**config.mk**
```make
export PLATFORM = asap7
export DESIGN_NAME = pipe_ctrl
export DESIGN_NICKNAME = d
export VERILOG_FILES = /design/src/rtl/pipe_ctrl_pkg.sv /design/src/rtl/pipe_ctrl_stall_wdog.sv /design/src/rtl/pipe_ctrl.sv
export SDC_FILE = /design/constraint.sdc
export NUM_CORES = 1
export LEC_CHECK = 0
export BUFFER_PORTS_ARGS = -buffer_cell BUFx3_ASAP7_75t_R
export CORE_MARGIN = 2.5
export CORE_UTILIZATION = 50
export CORNER = BC
export DETAILED_ROUTE_END_ITERATION = 6
export PLACE_DENSITY = 0.89
export SLEW_MARGIN = 40
export SYNTH_ARGS = -nofsm -noshare
export SYNTH_HDL_FRONTEND = slang
export SYNTH_SLANG_ARGS = --single-unit
```
**constraint.sdc**
```tcl
# times in ps, capacitances in fF
create_clock -name clk -period 180 [get_ports clk]
set_clock_uncertainty 10 [all_clocks]
set_input_delay 18 -clock clk [delete_from_list [all_inputs] [get_ports clk]]
set_output_delay 18 -clock clk [all_outputs]
set_load 2 [all_outputs]
```
**src/rtl/pipe_ctrl_pkg.sv**
```systemverilog
// Shared definitions for the pipeline sequencer: stop/enable levels, stall
// vector encodings, FSM state type and the stall priority encoder.
package pipe_ctrl_pkg;

  localparam logic STOP     = 1'b1;
  localparam logic NOT_STOP = 1'b0;
  localparam logic ENABLE   = 1'b1;
  localparam logic DISABLE  = 1'b0;

  // Stall vector bit order: [0]=pc [1]=if [2]=id [3]=ex [4]=mem [5]=wb
  localparam logic [5:0] STALL_NONE = {6{NOT_STOP}};
  localparam logic [5:0] STALL_IF   = {{4{NOT_STOP}}, {2{STOP}}};
  localparam logic [5:0] STALL_ID   = {{3{NOT_STOP}}, {3{STOP}}};
  localparam logic [5:0] STALL_EX   = {{2{NOT_STOP}}, {4{STOP}}};
  localparam logic [5:0] STALL_MEM  = {NOT_STOP, {5{STOP}}};

  typedef enum logic {
    PCTRL_RUN   = 1'b0,
    PCTRL_FLUSH = 1'b1
  } pctrl_state_e;

  // Highest-priority request wins; later stages stall everything upstream.
  function automatic logic [5:0] stall_encode(input logic req_if, input logic req_id,
                                               input logic req_ex, input logic req_mem);
    logic [5:0] v;
    if (req_mem)     v = STALL_MEM;
    else if (req_ex) v = STALL_EX;
    else if (req_id) v = STALL_ID;
    else if (req_if) v = STALL_IF;
    else             v = STALL_NONE;
    return v;
  endfunction

endpackage

```
**src/rtl/pipe_ctrl_stall_wdog.sv**
```systemverilog
// Stall watchdog: saturating count of consecutive stalled cycles with a
// sticky error flag that sets when the count reaches MAX.
module stall_wdog
  import pipe_ctrl_pkg::*;
#(
  parameter int unsigned MAX = 255
) (
  input  logic clk,
  input  logic reset,
  input  logic inc,
  input  logic clr,
  output logic err
);

  localparam int unsigned CW   = (MAX > 1) ? $clog2(MAX + 1) : 1;
  localparam logic [CW-1:0] CMAX = CW'(MAX);

  logic [CW-1:0] cnt;

  // Count stalled cycles, saturate at MAX, latch the error on reaching it.
  always_ff @(posedge clk or posedge reset) begin
    if (reset) begin
      cnt <= '0;
      err <= DISABLE;
    end else if (clr) begin
      cnt <= '0;
    end else if (inc) begin
      if (cnt != CMAX) cnt <= cnt + 1'b1;
      if (cnt >= CMAX - 1'b1) err <= ENABLE;
    end
  end

endmodule

```
**src/rtl/pipe_ctrl.sv**
```systemverilog
// Central pipeline sequencer: stall priority encoder, exception flush FSM
// and stall watchdog. Optional PIPE_CTRL_PERF_EN adds perf_stall_cnt.
module pipe_ctrl
  import pipe_ctrl_pkg::*;
#(
  parameter int unsigned FLUSH_CYCLES = 1,
  parameter int unsigned WDOG_MAX     = 255
) (
  input  logic        clk,
  input  logic        reset,
  input  logic        stallreq_if,
  input  logic        stallreq_id,
  input  logic        stallreq_ex,
  input  logic        stallreq_mem,
  input  logic        excp_req,
  input  logic [31:0] excp_pc,
  output logic [5:0]  stall,
  output logic        flush,
  output logic [31:0] new_pc,
  output logic        busy_flush,
  output logic        wdog_err
`ifdef PIPE_CTRL_PERF_EN
  ,
  output logic [31:0] perf_stall_cnt
`endif
);

  localparam int unsigned FW = (FLUSH_CYCLES > 1) ? $clog2(FLUSH_CYCLES) : 1;
  localparam logic [FW-1:0] FLUSH_LAST = FW'(FLUSH_CYCLES - 1);

  pctrl_state_e  state, state_n;
  logic [FW-1:0] cnt, cnt_n;
  logic          flush_n;
  logic [31:0]   new_pc_n;
  logic          wdog_inc;

  // FSM state, flush hold counter and registered redirect outputs.
  always_ff @(posedge clk or posedge reset) begin
    if (reset) begin
      state  <= PCTRL_RUN;
      cnt    <= '0;
      flush  <= DISABLE;
      new_pc <= '0;
    end else begin
      state  <= state_n;
      cnt    <= cnt_n;
      flush  <= flush_n;
      new_pc <= new_pc_n;
    end
  end

  // Next-state logic and the combinational stall vector.
  always_comb begin
    state_n  = state;
    cnt_n    = cnt;
    flush_n  = flush;
    new_pc_n = new_pc;
    stall    = STALL_NONE;
    case (state)
      PCTRL_RUN: begin
        if (excp_req) begin
          state_n  = PCTRL_FLUSH;
          cnt_n    = FLUSH_LAST;
          flush_n  = ENABLE;
          new_pc_n = excp_pc;
        end else begin
          stall = stall_encode(stallreq_if, stallreq_id, stallreq_ex, stallreq_mem);
        end
      end
      PCTRL_FLUSH: begin
        if (cnt == '0) begin
          state_n  = PCTRL_RUN;
          flush_n  = DISABLE;
          new_pc_n = '0;
        end else begin
          cnt_n = cnt - 1'b1;
        end
      end
      default: state_n = PCTRL_RUN;
    endcase
    if (reset) stall = STALL_NONE;
  end

  assign busy_flush = (state == PCTRL_FLUSH);
  assign wdog_inc   = (state == PCTRL_RUN) && (stall != STALL_NONE);

  stall_wdog #(
    .MAX (WDOG_MAX)
  ) u_wdog (
    .clk   (clk),
    .reset (reset),
    .inc   (wdog_inc),
    .clr   (!wdog_inc),
    .err   (wdog_err)
  );

`ifdef PIPE_CTRL_PERF_EN
  // Saturating count of cycles in which the PC stage is stopped.
  always_ff @(posedge clk or posedge reset) begin
    if (reset) begin
      perf_stall_cnt <= '0;
    end else if (stall[0] == STOP && perf_stall_cnt != '1) begin
      perf_stall_cnt <= perf_stall_cnt + 1'b1;
    end
  end
`endif

endmodule

```
==> run_results.csv, run 1 <==
group,metric,value,unit
status,status,"finished, final reports clean",
floorplanning,pin_count,80,
synth,synthSimpleGateAreaFrac,16.9,%
synth,yosysTopAreaCell,"DFFASRHQNx1",
floorplanning,die_area,165,um2
place,place_congestion,0.516,
layout,antennaDiodeCount,0,
global_route,grtUsageTotal,5.57,%
clock_network,cts_tree,"done",
timing,maxSlewViolCount,0,
worst_setup_path,required,152,ps
timing,worstMarginPinSlew,114,ps
clock_network,cts_buffers,5,
detailed_routing,postRouteAntennaNets,0,
global_route,grt_pass1_vias,2355,
timing,finalSetupViolations,0,
synth,synth.top_cell.area_share,53.1,%
power,peakVddDrop,5.68,mV
clock_network,clk_latency,40,ps
detailed_routing,vias,2425,
synth,synth_flop_cell,"DFFASRHQNx1",
global_route,gr-total-overflow,0,
worst_setup_path,worstSetupEndpointType,"output port",
floorplanning,die_x,12.8,um
job,drv_cap,0,
layout,fin_nets,422,
synth,synth_commonest_cells,"INVx1 (69), DFFASRHQNx1 (43), NAND2x1 (35)",
synth,synth_warnings,1,
floorplanning,core_area,58.8,um2
worst_setup_path,cp.arrival,150,ps
detailed_routing,drc,0,
clock_network,cts_max_path_buffers,2,
layout,stdcell_area,44.4,um2
synth,async_flop_share,100,%
synth,seq_area_frac_synth,53.1,%
detailed_routing,dr.first_iter.drc_count,71,
synth,synth_xor_area_share,0.523,%
layout,drive_above_1_share,45.6,%
clock_network,cts_num_sinks,43,
synth,synthAdderAreaFrac,0,%
timing,finalHoldViolations,0,
clock_network,clk_pin_slew,28,ps
timing,setup_ws,2.37,ps
synth,postSynthAreaPerCell,0.135,um2
floorplanning,start_util,52.2,%
synth,netlist_top_cells_area,"DFFASRHQNx1 (53%), OA211x2 (13%), NAND2x1 (10%)",
place,io_buffers,78,
timing,worst_hold_slack,5.07,ps
detailed_routing,via_per_inst,5.51,
synth,syn_area,30.7,um2
timing,finalCritPeriodShare,98.7,%
worst_setup_path,critPathLaunchType,"flip-flop",
floorplanning,rows,28,
timing,rsz0062_at_grt,"yes",
worst_setup_path,crit_fanout,37,
clock_network,cts-root-buf,"BUFx2",
synth,synth.most_common_cell,"INVx1",
worst_setup_path,path_class,"reg -> out",
place,place_hpwl,555,um
global_route,grt_pass1_wl,1170,um
detailed_routing,dr.pass1.iters,4,
place,placed_area,40.9,um2
timing,relSlewSlack,64.4,%
synth,synth_comb_area_leader,"simple AND/OR/NAND/NOR gates",
detailed_routing,wl,753,um
synth,synth_compound_area_share,16.0,%
power,powerDensity,16800,mW/mm2
synth,yosys.cell_types.count,23,
synth,synth_cells,228,
detailed_routing,wl_per_cell,1.71,um
timing,layout_min_cycle_time,178,ps
power,p_leak,0.0216,uW
global_route,grt_start_max_net_pins,67,
worst_hold_path,hp-class,"in -> async",
layout,area_growth,44.7,%
clock_network,cts_htree_levels,2,
floorplanning,die_y,12.8,um
place,dp_slack,10.3,ps
synth,ys_ff_latch,43,
timing,max_freq,5630,MHz
layout,post-route-util,75.5,%
==> stage by stage <==
stage / TNS (ps) / total power [uW] / cells
2_1_floorplan: 0 / 431 / 270
3_3_place_gp: 0 / 515 / 397
3_5_place_dp: 0 / 518 / 397
4_1_cts: 0 / 749 / 439
5_1_grt: -14.4 / 772 / 440
6_report: 0 / 746 / 440
==> worst max-delay path, cell delays in order (launching register included) <==
cell and delay (ps):
DFFASRHQNx1 49, BUFx6f 23, AND3x1 22, BUFx3 14
==> cell usage in the layout, fill, tap and decap left out, types with 2 or more instances in the layout <==
master / synthesis / final
OA21x2: 3 / 3
AND3x1: 5 / 5
OA211x2: 34 / 34
AO21x2: 2 / 2
OR2x2: 4 / 4
BUFx2: 13 / 38
DFFASRHQNx1: 43 / 43
OAI21x1: 2 / 2
TIEHIx1: 1 / 43
OR3x1: 4 / 4
BUFx3: 0 / 84
INVx1: 69 / 69
OR4x1: 2 / 2
NOR2x1: 2 / 2
NAND2x1: 35 / 35
==> routing by layer <==
layer,vias to the layer above,global-route usage (%),routed length [um],share of wire (%)
M7,-,0,0,0
M6,0,0,0,0
M5,0,2.32,55,7.3
M4,51,3.65,100,13
M3,150,11.5,364,48
M2,1266,9.75,234,31
M1,958,-,-,-
==> sequential cells by signal, summed over array words and instances, names as in the netlist <==
register	cells
busy_flush	1
flush	1
new_pc	32
u_wdog.err	1
u_wdog.cnt	8
==> repair_timing <==
| item | in CTS | in global routing |
|---|---|---|
| resized for setup | 3 | 0 |
| setup buffers | 1 | 1 |
| hold endpoints to repair | 75 | 0 |
| hold buffers | 33 | 0 |
| pin swaps | 0 | 1 |
| endpoints found under the setup margin | 3 | 5 |
==> cell type report <==
cell class / count / area, um2
Sequential cell: 43 / 16.3
Fill cell: 302 / 14.4
Timing Repair Buffer: 119 / 10.3
Multi-Input combinational cell: 100 / 10.2
Inverter: 70 / 3.11
Tie cell: 44 / 1.92
Tap cell: 56 / 1.63
Clock buffer: 7 / 0.773
Clock inverter: 1 / 0.0729
==> path summary, 6_finish.rpt <==
check                      slack, ps                 startpoint                        end  depth (start not counted)
max                                2       busy_flush$_DFF_PP0_                   stall[4]                          3
min                                5                      reset  u_wdog.cnt[7]$_DFFE_PP0P_                          4
max reg2reg                        5  u_wdog.cnt[0]$_DFFE_PP0P_  u_wdog.cnt[6]$_DFFE_PP0P_                          4
min reg2reg                       32  u_wdog.cnt[7]$_DFFE_PP0P_  u_wdog.cnt[7]$_DFFE_PP0P_                          1
max in group asynchronous        124                      reset     new_pc[17]$_DFFE_PP0P_                          4
min in group clk                   7                excp_pc[18]     new_pc[18]$_DFFE_PP0P_                          5
==> report_power, final <==
group / switching (uW) / internal (uW)
Sequential: 9.89 / 291
Combinational: 108 / 119
Clock: 114 / 103
Total: 232 / 514
==> kinds of logic (layout without fill, tap and decap cells) <==
kind of cell           count (synthesis)  in the layout
buffers and inverters                 83            197
other                                  2             44
AO/OA/AOI/OAI                         43             43
AND/OR/NAND/NOR                       56             56
flip-flops                            43             43
XOR/XNOR                               1              1
(Power assumes the default switching activity.)
==> run 2, diff against run 1 <==
CELL_PAD_IN_SITES_DETAIL_PLACEMENT = 0   (was not set)
CELL_PAD_IN_SITES_GLOBAL_PLACEMENT = 1   (was not set)
CORE_UTILIZATION = 39   (was 50)
PLACE_DENSITY = 0.9   (was 0.89)
==> run 2 against run 1 <==
Against the previous run:
- sequential share of layout area fell by 0.32 points
- final cell count rose by 2.5%
- worst setup slack improved by 1.6 ps
- global-route usage fell by 0.83 points
- hold slack improved by 2.0 ps
- total power fell by 2.2%
- critical path depth did not move
- sequential power barely moved
- clock power fell by 8%
- combinational power barely moved
- critical endpoint is now stall[3]
- largest cell class unchanged
==> run_results.csv, run 2 (same netlist as run 1, synthesis figures left out) <==
group,metric,value,unit
layout,final_cell_mix,"BUFx3 (87), INVx1 (69), DFFASRHQNx1 (43), TIEHIx1 (43), BUFx2 (40)",
timing,layout_min_cycle_time,176,ps
clock_network,cts-root-buf,"BUFx2",
timing,finalSetupViolations,0,
global_route,grtUsageTotal,4.74,%
layout,largest_reg_flops,32,
floorplanning,pin_count,80,
layout,stdcell_area,44.8,um2
global_route,grt_start_max_net_pins,67,
clock_network,cts_buffers,5,
clock_network,cts_tree,"done",
clock_network,clk_pin_slew,28,ps
layout,largestRegisters,"new_pc (32), u_wdog.cnt (8)",
layout,fin_nets,425,
floorplanning,rows,32,
layout,post-route-util,58.9,%
place,place_hpwl,555,um
layout,regMostFlops,"new_pc",
timing,worstMarginPinSlew,97.3,ps
clock_network,cts_max_path_buffers,2,
worst_setup_path,path_class,"reg -> out",
detailed_routing,wl_per_cell,1.65,um
detailed_routing,via_per_inst,5.34,
power,powerDensity,16300,mW/mm2
place,io_buffers,78,
timing,finalHoldViolations,0,
clock_network,cts_htree_levels,2,
floorplanning,die_area,192,um2
detailed_routing,vias,2408,
clock_network,clk_latency,39,ps
job,drv_cap,0,
timing,rsz0062_at_grt,"no",
timing,max_freq,5680,MHz
detailed_routing,dr.pass1.iters,3,
status,status,"finished, final reports clean",
detailed_routing,dr.first_iter.drc_count,67,
worst_setup_path,crit_fanout,5,
floorplanning,start_util,40.4,%
timing,maxSlewViolCount,0,
detailed_routing,wl,745,um
floorplanning,core_area,76.0,um2
layout,drive_above_1_share,46.0,%
layout,area_growth,45.9,%
timing,tns,0,ps
worst_setup_path,cp.arrival,148,ps
layout,antennaDiodeCount,0,
global_route,gr-total-overflow,0,
clock_network,cts_num_sinks,43,
worst_setup_path,worstSetupEndpointType,"output port",
worst_setup_path,required,152,ps
detailed_routing,postRouteAntennaNets,0,
place,place_congestion,0.541,
timing,worst_hold_slack,7.10,ps
worst_hold_path,hp-class,"in -> async",
floorplanning,die_x,13.9,um
power,p_leak,0.0217,uW
power,peakVddDrop,6.03,mV
detailed_routing,drc,0,
power,finalPower,730,uW
worst_setup_path,critPathLaunchType,"flip-flop",
place,placed_area,41.2,um2
global_route,grt_pass1_wl,1190,um
global_route,grt_pass1_vias,2310,
timing,finalCritPeriodShare,97.8,%
timing,relSlewSlack,69.6,%
floorplanning,die_y,13.9,um
layout,final_common_cell,"BUFx3",
[run 2: worst max-delay path, cell delays in order, from the launching register on]
cell         delay (ps)
DFFASRHQNx1          47
BUFx3                19
OA211x2              28
BUFx6f               14
[run 2: power breakdown]
part	total, uW	leakage (uW)	switching [uW]	internal [uW]
combinational	229	0.0164	108	121
clock	201	0.000533	112	89.4
sequential	300	0.00477	9.07	291
total	730	0.0217	229	502
[run 2: per-layer routing]
metal | up-vias | routed length [um] | GRT usage (%)
M6 | 0 | 0 | 0
M2 | 1260 | 266 | 9.68
M5 | 0 | 45 | 1.95
M7 | - | 0 | 0
M4 | 39 | 107 | 3.68
M3 | 145 | 326 | 8.22
M1 | 964 | - | -
[run 2: through the flow]
step	std cells	worst slack [ps]
floorplan	270	15.4
global placement	406	19.2
detailed placement	406	16.5
CTS	448	1.39
global route	451	0.0795
finish	451	3.92
[run 2: final timing paths]
kind	endpoint	from	cells after the start	slack [ps]
setup / recovery	stall[3]	busy_flush$_DFF_PP0_	3	4
hold / removal	u_wdog.cnt[7]$_DFFE_PP0P_	reset	4	7
setup reg to reg	u_wdog.cnt[2]$_DFFE_PP0P_	busy_flush$_DFF_PP0_	6	9
hold reg to reg	u_wdog.cnt[7]$_DFFE_PP0P_	u_wdog.cnt[7]$_DFFE_PP0P_	1	31
max in group asynchronous	new_pc[12]$_DFFE_PP0P_	reset	4	127
min in group clk	new_pc[8]$_DFFE_PP0P_	excp_pc[8]	5	7
[run 2: final cells by class]
type,count,area (um2)
tie,44,1.92
fill,396,31.3
clock buffer,8,0.744
inverter,70,3.11
sequential,43,16.3
tap,64,1.87
timing repair buffer,122,10.6
multi-input combinational,100,10.2
[run 2: timing repair]
item / in CTS / in global routing
pin swaps: 0 / 1
endpoints found under the setup margin: 3 / 3
setup buffers: 1 / 3
gates resized for setup: 0 / 1
endpoints found under the hold margin: 75 / 0
hold buffers: 33 / 0
==> run 3, diff against run 2 <==
REMOVE_ABC_BUFFERS = 1   (was not set)
==> run 3 against run 2 <==
Against the previous run:
- global-route usage is 0.17 points lower
- utilization rose by 0.096 points
- sequential power is essentially flat
- critical path depth is the same
- combinational power hardly changed
- final cell count up 0.89%
- worst setup slack worse by 0.59 ps
- register-to-register slack better by 5 ps
- final area is 0.16% higher
- sequential share of layout area shrank 0.059 points
- total power shrank 0.36%
- largest cell class unchanged
- critical endpoint unchanged
==> run_results.csv, run 3 (same netlist as run 1, synthesis figures left out) <==
group,metric,value,unit
layout,final_common_cell,"BUFx3",
detailed_routing,dr.first_iter.drc_count,72,
global_route,grt_start_max_net_pins,38,
place,place_hpwl,554,um
worst_setup_path,critPathCapture,"stall[3]",
timing,finalSetupViolations,0,
clock_network,cts-root-buf,"BUFx2",
floorplanning,rows,32,
worst_setup_path,critPathLaunch,"busy_flush$_DFF_PP0_",
layout,stdcell_area,44.9,um2
floorplanning,die_y,13.9,um
layout,regMostFlops,"new_pc",
global_route,grt_pass1_vias,2329,
layout,fin_nets,429,
job,drv_cap,0,
global_route,grt_pass1_wl,1150,um
detailed_routing,drc,0,
worst_hold_path,hp-class,"in -> async",
status,status,"finished, final reports clean",
floorplanning,core_area,76.0,um2
clock_network,clk_pin_slew,27,ps
worst_setup_path,worstSetupEndpointType,"output port",
timing,max_freq,5660,MHz
power,peakVddDrop,3.58,mV
timing,maxSlewViolCount,0,
detailed_routing,postRouteAntennaNets,0,
clock_network,cts_max_path_buffers,2,
timing,finalCritPeriodShare,98.1,%
worst_setup_path,required,152,ps
floorplanning,start_util,40.4,%
layout,post-route-util,59.0,%
power,p_leak,0.0217,uW
worst_setup_path,rr_endpoint,"u_wdog.cnt[2]$_DFFE_PP0P_",
timing,layout_min_cycle_time,177,ps
detailed_routing,vias,2433,
worst_setup_path,r2r_cells,4,
layout,fill_cells,442,
detailed_routing,wl,725,um
clock_network,cts_tree,"done",
worst_setup_path,timing.rr.start,"u_wdog.cnt[1]$_DFFE_PP0P_",
worst_setup_path,r2r_slack,14,ps
clock_network,cts_buffers,5,
worst_setup_path,path_class,"reg -> out",
place,placed_area,41.1,um2
place,place_congestion,0.521,
layout,area_growth,46.2,%
global_route,gr-total-overflow,0,
clock_network,clk_latency,38,ps
layout,antennaDiodeCount,0,
detailed_routing,wl_per_cell,1.59,um
detailed_routing,dr.pass1.iters,3,
place,io_buffers,78,
timing,rsz0062_at_grt,"yes",
worst_setup_path,crit_fanout,4,
clock_network,cts_htree_levels,2,
clock_network,cts_num_sinks,43,
layout,largestRegisters,"new_pc (32), u_wdog.cnt (8)",
timing,finalHoldViolations,0,
timing,worst_hold_slack,0.943,ps
power,finalPower,728,uW
floorplanning,die_area,192,um2
power,powerDensity,16200,mW/mm2
floorplanning,pin_count,80,
detailed_routing,via_per_inst,5.35,
worst_setup_path,cp.arrival,149,ps
worst_setup_path,critPathLaunchType,"flip-flop",
layout,drive_above_1_share,46.5,%
floorplanning,die_x,13.9,um
layout,final_cell_mix,"BUFx3 (89), INVx1 (69), DFFASRHQNx1 (43), TIEHIx1 (43), BUFx2 (41)",
layout,largest_reg_flops,32,
timing,relSlewSlack,78.6,%
timing,worstMarginPinSlew,68.4,ps
global_route,grtUsageTotal,4.57,%
[run 3: cell types whose count changed in the layout (fill, tap and decap cells not counted)]
cell / delta
BUFx2: +1
BUFx24: -1
BUFx3: +2
BUFx5: +1
BUFx6f: +1
[run 3: how the worst min path moves through the flow]
stage / slack, ps / from / end
global route: 0.6 / reset / u_wdog.cnt[7]$_DFFE_PP0P_
detailed placement: 21 / reset / u_wdog.cnt[7]$_DFFE_PP0P_
CTS: 0.4 / reset / u_wdog.cnt[7]$_DFFE_PP0P_
global placement: 21 / reset / new_pc[1]$_DFFE_PP0P_
finish: 0.9 / reset / u_wdog.cnt[7]$_DFFE_PP0P_
floorplan: 9 / excp_req / busy_flush$_DFF_PP0_
[run 3: through the flow]
stage | std cells | setup slack [ps] | TNS, ps
5_1_grt | 455 | -3.81 | -5.93
2_1_floorplan | 257 | -18.6 | -93.1
3_3_place_gp | 407 | 19.3 | 0
4_1_cts | 451 | 0.0614 | 0
3_5_place_dp | 407 | 17.6 | 0
6_report | 455 | 3.33 | 0
[run 3: critical path, stage by stage, from the launching register on]
cell	delay, ps
DFFASRHQNx1	49
BUFx3	19
OA211x2	27
BUFx3	14
[run 3: what timing repair did]
| action | in CTS | in global routing |
|---|---|---|
| gates resized for setup | 0 | 2 |
| setup endpoints to repair | 2 | 4 |
| endpoints found under the hold margin | 40 | 0 |
| hold buffers | 34 | 0 |
| setup buffers | 2 | 4 |
[run 3: area by class of cell]
type                       count  area, um2  area share, %
tie                           44       1.92           4.29
multi-input combinational    100       10.2           22.8
sequential                    43       16.3           36.3
clock buffer                   8      0.744           1.66
tap                           64       1.87           4.16
timing repair buffer         126       10.7           23.8
inverter                      70       3.11           6.92
[run 3: power by group]
part           switching, uW  internal, uW
clock network            110          89.2
logic                    108           121
registers               9.28           291
total                    227           501
[run 3: layer usage]
layer	part of all wire (%)	vias up	GRT usage, %	routed length (um)
M5	6.9	2	2.01	50
M1	-	972	-	-
M6	0	0	0	0
M4	13	47	3.09	93
M7	0	-	0	0
M2	35	1262	8.87	251
M3	46	150	8.56	331
